## src/rtl/matrix_reader.sv

```systemverilog
// matrix_reader: read-side sequencer for the CPSD coefficient memory.
// Walks all (L+1)x(L+1) coefficients in row- or column-major order,
// drives the memory address and streams each word on a valid/ready port
// tagged with its row/column and end-of-sweep flags.
//
// state | meaning
// ------+---------------------------------------------------------------
// IDLE  | waiting for start; address bus parked at 0
// FETCH | addressing the current element, loading it into the output slot
// DRAIN | final element loaded, waiting for its handshake
// FIN   | one-cycle done pulse, then back to IDLE
module matrix_reader #(
    parameter int DATA_WIDTH = 16,
    parameter int L          = 6,
    localparam int IW        = ((L + 1) > 1) ? $clog2(L + 1) : 1
) (
    input  logic                  clk,
    input  logic                  rst,
    input  logic                  en,
    input  logic                  start,
    input  logic                  col_major,
    output logic                  busy,
    output logic                  done,
    output logic [DATA_WIDTH-1:0] mem_a,
    output logic                  mem_we,
    input  logic [DATA_WIDTH-1:0] mem_rd,
    output logic [DATA_WIDTH-1:0] m_data,
    output logic                  m_valid,
    input  logic                  m_ready,
    output logic [IW-1:0]         m_row,
    output logic [IW-1:0]         m_col,
    output logic                  m_last_col,
    output logic                  m_last
);

    localparam int                    N     = L + 1;
    localparam logic [IW-1:0]         L_IDX = IW'(L);
    localparam logic [DATA_WIDTH-1:0] N_W   = DATA_WIDTH'(N);

    typedef enum logic [1:0] {
        IDLE  = 2'd0,
        FETCH = 2'd1,
        DRAIN = 2'd2,
        FIN   = 2'd3
    } state_t;

    state_t        state;
    state_t        state_nx;
    logic          mode;
    logic [IW-1:0] i_cnt;
    logic [IW-1:0] j_cnt;
    logic [IW-1:0] row_idx;
    logic [IW-1:0] col_idx;
    logic          j_wrap;
    logic          is_final;
    logic          start_acc;
    logic          load;
    logic          accept;

    // Map outer/inner counters onto matrix coordinates for the latched order.
    always_comb begin
        row_idx  = mode ? j_cnt : i_cnt;
        col_idx  = mode ? i_cnt : j_cnt;
        j_wrap   = (j_cnt == L_IDX);
        is_final = (i_cnt == L_IDX) && j_wrap;
    end

    // Next-state and per-cycle control strobes.
    always_comb begin
        state_nx  = state;
        start_acc = 1'b0;
        load      = 1'b0;
        accept    = 1'b0;
        case (state)
            IDLE: begin
                if (start) begin
                    start_acc = 1'b1;
                    state_nx  = FETCH;
                end
            end
            FETCH: begin
                // The slot is free when empty or being emptied this cycle.
                if (!m_valid || m_ready) begin
                    load = 1'b1;
                    if (is_final) begin
                        state_nx = DRAIN;
                    end
                end
            end
            DRAIN: begin
                if (m_valid && m_ready) begin
                    accept   = 1'b1;
                    state_nx = FIN;
                end
            end
            FIN: begin
                state_nx = IDLE;
            end
            default: begin
                state_nx = IDLE;
            end
        endcase
    end

    // Status and memory address, all derived from registered state.
    always_comb begin
        busy   = (state != IDLE);
        done   = (state == FIN);
        mem_we = 1'b0;
        mem_a  = '0;
        if (state == FETCH) begin
            mem_a = DATA_WIDTH'(row_idx) * N_W + DATA_WIDTH'(col_idx);
        end
    end

    // State register; en low freezes it, which also stretches a done pulse.
    always_ff @(posedge clk) begin
        if (rst) begin
            state <= IDLE;
        end else if (en) begin
            state <= state_nx;
        end
    end

    // Sweep counters, order latch and the registered output slot.
    always_ff @(posedge clk) begin
        if (rst) begin
            mode       <= 1'b0;
            i_cnt      <= '0;
            j_cnt      <= '0;
            m_valid    <= 1'b0;
            m_data     <= '0;
            m_row      <= '0;
            m_col      <= '0;
            m_last_col <= 1'b0;
            m_last     <= 1'b0;
        end else if (en) begin
            if (start_acc) begin
                mode  <= col_major;
                i_cnt <= '0;
                j_cnt <= '0;
            end
            if (load) begin
                m_data     <= mem_rd;
                m_row      <= row_idx;
                m_col      <= col_idx;
                m_last_col <= j_wrap;
                m_last     <= is_final;
                m_valid    <= 1'b1;
                // Counters park on the final element rather than wrapping past L.
                if (!is_final) begin
                    if (j_wrap) begin
                        j_cnt <= '0;
                        i_cnt <= i_cnt + IW'(1);
                    end else begin
                        j_cnt <= j_cnt + IW'(1);
                    end
                end
            end
            if (accept) begin
                m_valid <= 1'b0;
            end
        end
    end

endmodule

```

## config.mk

```make
export PLATFORM = ihp-sg13g2
export DESIGN_NAME = matrix_reader
export DESIGN_NICKNAME = d
export VERILOG_FILES = /design/src/rtl/matrix_reader.sv
export SDC_FILE = /design/constraint.sdc
export NUM_CORES = 1
export LEC_CHECK = 0
export BUFFER_PORTS_ARGS = -buffer_cell sg13g2_buf_4
export CAP_MARGIN = 5
export CORE_UTILIZATION = 41
export CTS_CLUSTER_SIZE = 6
export DETAILED_ROUTE_END_ITERATION = 16
export HOLD_SLACK_MARGIN = 0.03
export PLACE_DENSITY = 0.65
export SLEW_MARGIN = 30
export SYNTH_ARGS = -nofsm -noshare
export SYNTH_HDL_FRONTEND = slang
export SYNTH_SLANG_ARGS = --single-unit
```

## constraint.sdc

```tcl
create_clock -name clk -period 2.6 [get_ports clk]
set_clock_uncertainty 0.1 [all_clocks]
set_input_delay 0.39 -clock clk [delete_from_list [all_inputs] [get_ports clk]]
set_output_delay 0.39 -clock clk [all_outputs]
set_load 0.05 [all_outputs]
```

After elaboration in Yosys (flattened, before gate mapping)
Index checks and enable logic that the tools add are counted.

storage, ports and cells
  bits in registers = 34
  word-level logic and storage cells = 58

cells by class
  multiply operators = 1
  eq/ne operators = 9
  reductions and logical operators = 11
  muxes and demuxes = 24
  add/sub/neg operators = 3

operators by type and width
  operator             count
  $mux 3               10
  $mux 1               8
  $mux 2               4
  $ne 2x2->1 const B   4
  $pmux 2 s4           1
  $add 6x3->7          1
  $mux 7               1
  $add 3x1->3 const B  2
  $eq 3x3->1 const B   2
  $mul 3x3->6 const B  1
  $reduce_and 2->1     3
  $reduce_and 5->1     1
  $eq 2x2->1 const B   2
  $reduce_bool 2->1    2
  $eq 2x1->1 const B   1
  $logic_and 1x1->1    2
  $logic_not 2->1      1
  $logic_not 1->1      1
  $logic_or 1x1->1     1

Depth between registers and ports, before layout
Gate-level depths: netlist of the first run.

  depth after elaboration = 6
  mapped depth = 7
  depth with buffers taken out = 4

Worst setup path after synthesis of the first run
Ideal clock, no wire load.

  path type = register to output
  start point = reg j_cnt[1]
  end point = out mem_a[3]
  data arrival time = 1.237 ns
  cell stages (with the launch flop) = 6
  buffers on the path = 1
  path slack = 0.873 ns
  cell sequence = dfrbpq_1 -> buf_1 -> xnor2_1 -> a22oi_1 -> nand4_1 -> a221oi_1

on the way
  cells in the longest elaborated chain, start to end = 4

ends and longest elaborated chain
  item                    RTL line  source
  from (decl)             51        logic [IW-1:0] j_cnt;
  from (signal assigned)  156       j_cnt <= j_cnt + IW'(1);
  $mux 3                  62        row_idx = mode ? j_cnt : i_cnt;
  $mul 3x3->6             112       mem_a = DATA_WIDTH'(row_idx) * N_W + DATA_WIDTH'(col_idx);
  $add 6x3->7 (*)         112
  $mux 7 (*)              111       if (state == FETCH) begin
  to (decl)               24        output logic [DATA_WIDTH-1:0] mem_a,

Mark *: on every way between the ends. The rest lies on a longest branch, timed or not.

Worst setup path in the final report of the first run
  start point = reg j_cnt[0]
  end point = out mem_a[3]

The elaborated chain is that of the path after synthesis.

==> flow_metrics.tcl, run 1 <==
set metrics [dict create \
    status "finished clean" \
    routed_wirelength_um 7650 \
    period_share 0.700 \
    slowest_delay_ns 0.24 \
    count_of_boundary_i_o_pins 66 \
    cellPowerDensity_nw_per_um2 227 \
    initial_antenna_violation_count 0 \
    design.final.nets 391 \
    avgSynthCellArea_um2 14.2 \
    hold_viol 0 \
    cts_sinks 34 \
    cts_setup_buffers 0 \
    maxCapViolations 0 \
    timing.critical_path.fanout_max 8 \
    postPlaceCellArea_um2 4810 \
    vias_in_the_first_global_route 1968 \
    synth_cell_types 35 \
    first_pass_grt_wire_length_um 12100 \
    slew_headroom 0.873 \
    synth_compound_area_frac 0.151 \
    final-max-slew-violation-count 0 \
    critical_path_class "reg2out" \
    grt_overflow 0 \
    filler_cell_count 539 \
    die_outline_area_um2 17400 \
    tightest_slew_ns 0.317 \
    leakagePower_nw 280 \
    syn_area_um2 3840 \
    taps 0 \
    vias 1945 \
    ctsHtreeMaxLevel 3 \
    layout_area_growth_over_synthesis_pct 29.4 \
    dieWidth_um 132 \
    setup.worst_path.start_class "flop" \
    layout.cell_area.non_filler_um2 4970 \
    post_synth_xor_area_fraction 0.00756 \
    final.setup.worst_slack_ns 0.780 \
    placer_s_final_routability_congestion_estimate 0.494 \
    synthesis.instances 271 \
    cp_data_required_time_ns 2.11 \
    synth_seq_cells 34 \
    cts_hold_buffers 0 \
    die-height_um 132 \
    clock_latency_ns 0.22 \
    yosysWarnings 1 \
    arrival_ns 1.33 \
    min-delay-path-class "reg2reg" \
    buffer_ports.inserted 54 \
    hpwl_um 6180 \
    layout-drive-gt1-share 0.193 \
    worst_setup_hold_path_clk_slew_ns 0.04 \
    rows 25 \
    synth_comb_area_leader "simple AND/OR/NAND/NOR gates" \
    dp_worst_setup_slack_ns 1.02 \
    maximum_number_of_pins_on_one_net_before_global_route_repair 9 \
    detailedRoute.firstIterationViolations 156 \
    ctsLongestPathBuffers 2 \
    vias_per_cell 5.21 \
    cts_root_buf "sg13g2_buf_4" \
    drt-wirelength-per-cell_um 20.5 \
    drt_drc_violations_left 0 \
    finalPower_mw 1.13 \
    number_of_iterations_in_the_first_detailed_routing_pass 4 \
    timing.critical_path.cells "buf_1 -> nand2b_1 -> a21o_1 -> nand4_1 -> a221oi_1 -> buf_4" \
    post_synth_and_or_nand_nor_area_fraction 0.295 \
    rsz0062_at_grt "false" \
    cts_tree "built" \
    postCtsResizedCells 0 \
    antenna-diode-count 0 \
    ir_worst_vdd_v 0.00469 \
    setup-violations-final 0 \
    number_of_cts_inserted_buffers 9 \
    final_util 0.545 \
    synth_sequential_area_ratio 0.434 \
    cpMaxStageDelayCell "sg13g2_dfrbpq_1" \
    finalCriticalPeriod_ns 1.82 \
    end_kind "output pin" \
    synth.area.mux_share 0.0189 \
    drv_fanout 0 \
    clock.fmax_mhz 550 \
    start_util 0.421 \
    synth_ff_type "sg13g2_dfrbpq_1" \
    drt.antenna.violating_nets 0 \
    setup-tns-final_ns 0 \
    core-area_um2 9120 \
    grt_util_all_layers 0.0623 \
]
-- power by group --
group          internal (mW)  switching, mW  total, mW
logic                 0.0472         0.0833      0.131
registers              0.726        0.00735      0.733
clock network          0.134          0.130      0.264
-- cell families (layout without fill, tap and decap cells) --
family	count (synthesis)	in the layout
buffers and inverters	42	101
muxes	4	4
DFF	34	34
AOI/OAI and AO/OA	60	60
and+or+nand+nor	127	127
other	2	45
xor gates and xnor gates	2	2
-- layer usage --
metal / global-route usage / wire length [µm]
Metal5: 0 / 12
Metal2: 0.161 / 4320
Metal4: 0 / 102
Metal3: 0.0963 / 3220
-- through the flow --
| stage | hold WS [ns] | std cells |
|---|---|---|
| 2_1_floorplan | 0.247 | 314 |
| 3_3_place_gp | 0.188 | 358 |
| 3_5_place_dp | 0.193 | 358 |
| 4_1_cts | 0.204 | 373 |
| 5_1_grt | 0.212 | 373 |
| 6_report | 0.200 | 373 |
-- cells in the final DEF (no fill, tap or decap), types with 3 or more instances in the layout --
cell and n:
sg13g2_mux2_1 4, sg13g2_nand2b_1 9, sg13g2_inv_1 16, sg13g2_buf_4 63
sg13g2_nand3b_1 4, sg13g2_nand3_1 3, sg13g2_nand2_1 49, sg13g2_tielo 11
sg13g2_nor2_1 18, sg13g2_a21oi_1 33, sg13g2_and3_1 3, sg13g2_buf_1 22
sg13g2_a22oi_1 4, sg13g2_dfrbpq_1 34, sg13g2_nor3_1 10, sg13g2_a21o_1 5
sg13g2_and2_1 4, sg13g2_o21ai_1 16, sg13g2_nor2b_1 9, sg13g2_tiehi 34
-- registers in the layout, summed over array words and instances, names as in the netlist, 2 cells and up --
name and flops:
m_data 16, m_col 3, j_cnt 3, i_cnt 3, m_row 3, state 2
-- final timing paths --
path / cells after the start / startpoint / to / slack [ns]
worst max-delay path: 6 / j_cnt[0]$_SDFFE_PP0P_ / mem_a[3] / 0.78
worst min-delay path: 2 / m_data[14]$_SDFFE_PP0P_ / m_data[14]$_SDFFE_PP0P_ / 0.20
worst max register to register: 5 / j_cnt[1]$_SDFFE_PP0P_ / state[1]$_SDFFE_PP0P_ / 1.17
worst min register to register: 2 / m_data[14]$_SDFFE_PP0P_ / m_data[14]$_SDFFE_PP0P_ / 0.20
-- cells in the mapped netlist (2+ instances only) --
library cell / instances / area (µm²)
sg13g2_nor2_1: 18 / 131
sg13g2_buf_8: 3 / 70.8
sg13g2_or3_2: 2 / 29.0
sg13g2_nor3_1: 10 / 90.7
sg13g2_xnor2_1: 2 / 29.0
sg13g2_nand3b_1: 4 / 50.8
sg13g2_mux2_1: 4 / 72.6
sg13g2_nand4_1: 2 / 21.8
sg13g2_a21oi_1: 33 / 299
sg13g2_nand3_1: 3 / 27.2
sg13g2_o21ai_1: 16 / 145
sg13g2_and2_1: 4 / 36.3
sg13g2_nand2_1: 49 / 356
sg13g2_nor2b_1: 9 / 81.6
sg13g2_buf_1: 25 / 181
sg13g2_or2_1: 2 / 18.1
sg13g2_nor3_2: 2 / 32.7
sg13g2_a221oi_1: 2 / 29.0
sg13g2_buf_2: 4 / 36.3
sg13g2_nand2b_1: 9 / 81.6
sg13g2_or3_1: 2 / 25.4
sg13g2_a22oi_1: 4 / 43.4
sg13g2_a21o_1: 5 / 63.5
sg13g2_nand2b_2: 2 / 29.0
sg13g2_and3_1: 3 / 38.1
sg13g2_inv_1: 10 / 54.4
sg13g2_dfrbpq_1: 34 / 1670
-- critical path: cells and delay by family (launching register included) --
family,cells,cell delay [ns]
buf+inv,2,0.36
flops,1,0.24
simple gates,2,0.22
compound gates,2,0.29
-- cell type report --
class,count,area (µm²),area share
Multi-Input combinational cell,193,1820,0.365
Clock inverter,6,32.7,0.00657
Sequential cell,34,1670,0.335
Clock buffer,9,131,0.0263
Timing Repair Buffer,76,943,0.190
Inverter,10,54.4,0.0110
Tie cell,45,327,0.0657
Power figures use the tool's default switching activity.
==> inputs of run 2 (changes only) <==
- ABC_AREA: not set -> 1
- PLACE_DENSITY: 0.65 -> 0.68
- clock period: 2.6 -> 1.5 ns (I/O delays scaled with it)
==> run 2 against run 1 <==
Against the previous run:
- the flow now finishes with violations (negative setup slack)
- clock power is 73% higher
- global-route usage is 0.59 points higher
- largest cell class is now sequential cells
- total power is 93% higher
==> flow_metrics.tcl, run 2 <==
set metrics [dict create \
    layout.cell_area.non_filler_um2 5160 \
    start_util 0.425 \
    maxCapViolations 0 \
    hold-worst-slack_ns 0.0552 \
    synthesis.instances 261 \
    antenna-diode-count 0 \
    cellPowerDensity_nw_per_um2 421 \
    synth_commonest_cells "43 x sg13g2_a21oi_1, 36 x sg13g2_o21ai_1, 35 x sg13g2_inv_1" \
    cell_count_post_placement 362 \
    drt-wirelength-per-cell_um 19.8 \
    layout-drive-gt1-share 0.289 \
    hpwl_um 5920 \
    ir_worst_vdd_v 0.00364 \
    cpMaxStageDelayCell "sg13g2_dfrbpq_2" \
    synth_sequential_area_ratio 0.464 \
    synth_most_common_cell "sg13g2_a21oi_1" \
    tightest_slew_ns 0.239 \
    cpLargestDelayFamily "simple AND/OR/NAND/NOR gates" \
    drv_fanout 0 \
    synth_top_area_share 0.464 \
    drt_drc_violations_left 0 \
    maximum_number_of_pins_on_one_net_before_global_route_repair 9 \
    largest_reg_flops 16 \
    failing_checks "negative setup slack" \
    design.final.nets 413 \
    count_of_boundary_i_o_pins 66 \
    top_usage_layer "Metal2" \
    number_of_cts_inserted_buffers 9 \
    ctsHtreeMaxLevel 3 \
    rows 24 \
    worstReg2RegStart "j_cnt[0]$_SDFFE_PP0P_" \
    avgSynthCellArea_um2 13.8 \
    ctsLongestPathBuffers 2 \
    worstReg2RegEnd "j_cnt[2]$_SDFFE_PP0P_" \
    critical_path_class "reg2out" \
    grt_util_all_layers 0.0681 \
    timing.critical_path.fanout_max 7 \
    vias 1935 \
    yosysWarnings 1 \
    final.setup.worst_slack_ns -0.153 \
    setup.reg_to_reg.worst_slack_ns 0.17 \
    timing.hold.worst.start "mem_rd[0]" \
    worst_setup_hold_path_clk_slew_ns 0.04 \
    status "finished with violations" \
    leakagePower_nw 234 \
    arrival_ns 1.33 \
    hold-path-endpoint "m_data[0]$_SDFFE_PP0P_" \
    syn_area_um2 3590 \
    finalPower_mw 2.17 \
    rsz0062_at_grt "true" \
    cts_tree "built" \
    slowest_delay_ns 0.22 \
    drt.antenna.violating_nets 0 \
    use_metal3 0.102 \
    initial_antenna_violation_count 0 \
    grt_overflow 0 \
    clock.fmax_mhz 605 \
    synth_seq_cells 34 \
    slew_headroom 0.904 \
    cts_root_buf "sg13g2_buf_4" \
    cp_data_required_time_ns 1.17 \
    vias_per_cell 4.90 \
    first_pass_grt_wire_length_um 12200 \
    die-height_um 129 \
    synthDominantAreaCellType "sg13g2_dfrbpq_1" \
    worst_r2r_path_depth 6 \
    buffer_ports.inserted 54 \
    layout_area_growth_over_synthesis_pct 43.7 \
    taps 0 \
    grtUsagemetal2 0.180 \
    registers.top_by_ff_count "m_data" \
    synth_cell_types 29 \
    timing.critical_path.cells "inv_4 -> nand2b_1 -> nand2_2 -> buf_1 -> a21oi_2 -> a21oi_2 -> nand2_2 -> nor2b_2 -> nand2b_1 -> nor2_2 -> buf_8" \
    die_outline_area_um2 16500 \
    dieWidth_um 129 \
    setup-tns-final_ns -0.577 \
    cts_sinks 34 \
    final-max-slew-violation-count 0 \
    hold_viol 0 \
    clock_latency_ns 0.23 \
    synth_top_cells_by_area "sg13g2_dfrbpq_1 46%, sg13g2_a21oi_1 11%, sg13g2_o21ai_1 9.1%, sg13g2_inv_1 5.3%, sg13g2_nand2_1 5.3%" \
    finalNonFillerCells 395 \
    number_of_iterations_in_the_first_detailed_routing_pass 3 \
    period_share 1.10 \
    most_common_cell_after_layout_fill_and_taps_aside "sg13g2_buf_4" \
    placer_s_final_routability_congestion_estimate 0.498 \
    final_cell_mix "58 x sg13g2_buf_4, 39 x sg13g2_inv_1, 37 x sg13g2_a21oi_1, 37 x sg13g2_buf_1, 36 x sg13g2_o21ai_1" \
    timing.critical_path.buf_inv 3 \
    setup-violations-final 4 \
    synth_ff_type "sg13g2_dfrbpq_1" \
    grt_use_metal4 0 \
    core-area_um2 8450 \
    min-delay-path-class "in2reg" \
    finalCriticalPeriod_ns 1.65 \
    vias_in_the_first_global_route 2038 \
    setup.worst_path.start_class "flop" \
    postPlaceCellArea_um2 4720 \
    min_path_cells 3 \
    end_kind "output pin" \
    routed_wirelength_um 7810 \
    detailedRoute.firstIterationViolations 126 \
]
-- run 2: worst reg2reg max path: stages (launching register included) --
cell             delay (ns)
sg13g2_dfrbpq_1        0.18
sg13g2_buf_1           0.13
sg13g2_nor2_2          0.11
sg13g2_nand4_1         0.23
sg13g2_o21ai_1         0.23
sg13g2_nor3_1          0.08
sg13g2_nor3_1          0.13
-- run 2: layout make-up --
type / instances / area (µm²)
fill: 490 / 3290
clock buffer: 9 / 131
timing repair buffer: 95 / 1180
multi-input combinational: 162 / 1540
sequential: 34 / 1670
inverter: 44 / 278
tie: 45 / 327
clock inverter: 6 / 32.7
-- run 2: worst max-delay path by stage --
stage | from | end | slack (ns) | depth (start not counted)
after floorplan | mode$_SDFFE_PP0P_ | mem_a[1] | 0.04 | 9
after global placement | mode$_SDFFE_PP0P_ | mem_a[3] | 0.05 | 12
after detailed placement | mode$_SDFFE_PP0P_ | mem_a[3] | 0.02 | 11
after CTS | mode$_SDFFE_PP0P_ | mem_a[3] | -0.11 | 11
after global routing | mode$_SDFFE_PP0P_ | mem_a[1] | -0.27 | 11
final | mode$_SDFFE_PP0P_ | mem_a[3] | -0.15 | 11
-- run 2: routing by layer --
layer	share of wire	wire length (µm)
Metal2	0.58	4520
Metal3	0.40	3140
Metal4	0.018	142
Metal5	0	0
-- run 2: power by group --
part / internal [mW] / total, mW / switching [mW]
registers: 1.29 / 1.31 / 0.0225
clock network: 0.231 / 0.457 / 0.226
logic: 0.151 / 0.404 / 0.252
total: 1.67 / 2.17 / 0.500
-- run 2: cells by family (layout without fill, tap and decap cells) --
logic type / after synthesis / count (layout) / share of synthesized area
compound gates: 83 / 83 / 0.214
simple gates: 79 / 79 / 0.188
buf+inv: 63 / 154 / 0.129
other cells: 2 / 45 / 0.00404
flops: 34 / 34 / 0.464
-- run 2: per-stage QoR --
stage          setup WS, ns  utilization
5_1_grt              -0.268        0.610
4_1_cts              -0.107        0.610
2_1_floorplan        0.0450            -
3_3_place_gp         0.0466        0.559
6_report             -0.153        0.610
3_5_place_dp         0.0153        0.559
-- run 2: repair_timing --
item	4_1_cts	5_1_grt
hold buffers	0	0
pin swaps	9	4
endpoints found under the hold margin	0	0
setup buffers	20	1
setup endpoints to repair	4	5
gates resized for setup	23	5
==> inputs of run 3 (changes only) <==
- PLACE_DENSITY: 0.68 -> 0.66
- clock period: 1.5 -> 1.8 ns (I/O delays scaled with it)
==> run 3 against run 2 <==
Against the previous run:
- the flow now finishes without violations
- clock power shrank 17%
- sequential cell count is the same
- wire length shrank 7.8%
- cell count shrank 4.8%
- critical path depth is the same
- final area shrank 5.1%
- combinational power shrank 24%
- via count shrank 4.0%
- clock-buffer cell count is the same
- core utilization shrank 3.1 points
- sequential share of layout area grew 1.8 points
- largest cell class unchanged
- largest power group unchanged
==> flow_metrics.tcl, run 3 (same netlist as run 2, synthesis figures left out) <==
set metrics [dict create \
    layout_area_growth_over_synthesis_pct 36.3 \
    cts_tree "built" \
    placer_s_final_routability_congestion_estimate 0.508 \
    final_cell_mix "63 x sg13g2_buf_4, 41 x sg13g2_a21oi_1, 40 x sg13g2_inv_1, 36 x sg13g2_o21ai_1, 34 x sg13g2_tiehi" \
    vias_in_the_first_global_route 1824 \
    vias_per_cell 4.94 \
    clock.fmax_mhz 588 \
    grtUsagemetal2 0.160 \
    slowest_delay_ns 0.22 \
    setup.worst_path.start_class "flop" \
    detailedRoute.firstIterationViolations 97 \
    maxCapViolations 0 \
    drt_drc_violations_left 0 \
    setup-violations-final 0 \
    cpLargestDelayFamily "simple AND/OR/NAND/NOR gates" \
    design.final.nets 394 \
    number_of_cts_inserted_buffers 9 \
    routed_wirelength_um 7200 \
    slew_headroom 0.906 \
    dieWidth_um 129 \
    metal4_wirelength_um 89 \
    worst_setup_hold_path_clk_slew_ns 0.04 \
    use_metal3 0.0934 \
    filler_cell_count 496 \
    grt_overflow 0 \
    drt-wirelength-per-cell_um 19.1 \
    swShare 0.226 \
    antenna-diode-count 0 \
    combPwrFrac 0.172 \
    setup.reg_to_reg.worst_slack_ns 0.22 \
    worst_r2r_path_depth 10 \
    initial_antenna_violation_count 0 \
    hold_viol 0 \
    leakagePower_nw 249 \
    vias 1857 \
    number_of_iterations_in_the_first_detailed_routing_pass 4 \
    registers.top_by_ff_count "m_data" \
    cpMaxStageDelayCell "sg13g2_dfrbpq_2" \
    die-height_um 129 \
    die_outline_area_um2 16500 \
    grt_util_all_layers 0.0613 \
    end_kind "output pin" \
    core-area_um2 8450 \
    internal_power_mw 1.38 \
    buffer_ports.inserted 54 \
    cp_data_required_time_ns 1.43 \
    top_usage_layer "Metal2" \
    drv_fanout 0 \
    clock_latency_ns 0.22 \
    share_of_total_power_in_sequential_cells 0.615 \
    worst_path_most_repeated_cell "sg13g2_nand2_2" \
    drt.antenna.violating_nets 0 \
    count_of_boundary_i_o_pins 66 \
    critical_path_class "reg2out" \
    start_util 0.425 \
    min_path_cells 3 \
    first_pass_grt_wire_length_um 11000 \
    rows 24 \
    multiInputGateArea_um2 1480 \
    timing.critical_path.cells "inv_4 -> nand2b_1 -> nand2_2 -> nand3_1 -> nand2_1 -> nand2_2 -> nand2_2 -> nor2b_2 -> nor3_1 -> nor2b_1 -> buf_8" \
    total_switching_power_uw 403 \
    wl_metal3_um 3100 \
    critical_path_cell_count 11 \
    cell_count_post_placement 354 \
    most_common_cell_after_layout_fill_and_taps_aside "sg13g2_buf_4" \
    cts_sinks 34 \
    timing.critical_path.fanout_max 7 \
    layout-drive-gt1-share 0.269 \
    hold-worst-slack_ns 0.107 \
    hpwl_um 5640 \
    rsz0062_at_grt "true" \
    seqCellArea_um2 1670 \
    final-max-slew-violation-count 0 \
    period_share 0.944 \
    ctsHtreeMaxLevel 3 \
    arrival_ns 1.33 \
    maximum_number_of_pins_on_one_net_before_global_route_repair 9 \
    tightest_slew_ns 0.235 \
    ir_worst_vdd_v 0.00327 \
    cts_root_buf "sg13g2_buf_4" \
    clockPowerShare 0.213 \
    finalNonFillerCells 376 \
    grt_use_metal4 0 \
    finalCriticalPeriod_ns 1.70 \
    status "finished clean" \
    largest_reg_flops 16 \
    min-delay-path-class "in2reg" \
    timing.critical_path.buf_inv 2 \
    cellPowerDensity_nw_per_um2 364 \
    taps 0 \
    ctsLongestPathBuffers 2 \
    wirelength_metal2_um 4010 \
]
-- run 3: cell count changes in the layout (fill, tap and decap cells not counted), sizes merged --
cell  delta
buf     -19
-- run 3: layout make-up --
cell class | count | area share
Clock buffer | 9 | 0.0267
Clock inverter | 6 | 0.00667
Inverter | 44 | 0.0564
Multi-Input combinational cell | 162 | 0.302
Sequential cell | 34 | 0.342
Tie cell | 45 | 0.0667
Timing Repair Buffer | 76 | 0.200
-- run 3: power by group through the flow --
stage | combinational [mW] | clock [mW] | sequential (mW)
floorplan | 0.149 | 0 | 1.16
global placement | 0.294 | 0 | 1.11
detailed placement | 0.296 | 0 | 1.11
CTS | 0.297 | 0.393 | 1.10
global route | 0.331 | 0.426 | 1.10
finish | 0.306 | 0.380 | 1.10
-- run 3: repair_timing --
item                                    in CTS  in global routing
pin swaps                                    0                  5
setup buffers                                0                  7
hold buffers                                 0                  0
endpoints found under the setup margin       2                  4
resized for setup                            1                 13
-- run 3: tightest hold or removal path: stages --
cell            delay (ns)
sg13g2_buf_4          0.06
sg13g2_inv_1          0.03
sg13g2_a21oi_1        0.04
-- run 3: metal layers --
metal	up-vias	part of all wire
Metal1	1047	-
Metal2	796	0.56
Metal3	14	0.43
Metal4	0	0.012
Metal5	-	0
-- run 3: worst paths after layout --
path                         start                     end
max              mode$_SDFFE_PP0P_                mem_a[4]
min                      mem_rd[2]  m_data[2]$_SDFFE_PP0P_
max reg2reg  state[0]$_SDFFE_PP0P_  m_data[0]$_SDFFE_PP0P_
min reg2reg  m_col[2]$_SDFFE_PP0P_   m_col[2]$_SDFFE_PP0P_
-- run 3: per-stage QoR --
stage,power (mW),utilization,cell area [µm²],setup WS (ns),setup TNS [ns]
6_report,1.78,0.579,4890,0.101,0
2_1_floorplan,1.31,-,3900,0.142,0
3_5_place_dp,1.40,0.548,4630,0.217,0
5_1_grt,1.86,0.579,4890,-0.0331,-0.0796
4_1_cts,1.79,0.567,4790,0.0197,0
3_3_place_gp,1.40,0.548,4630,0.237,0
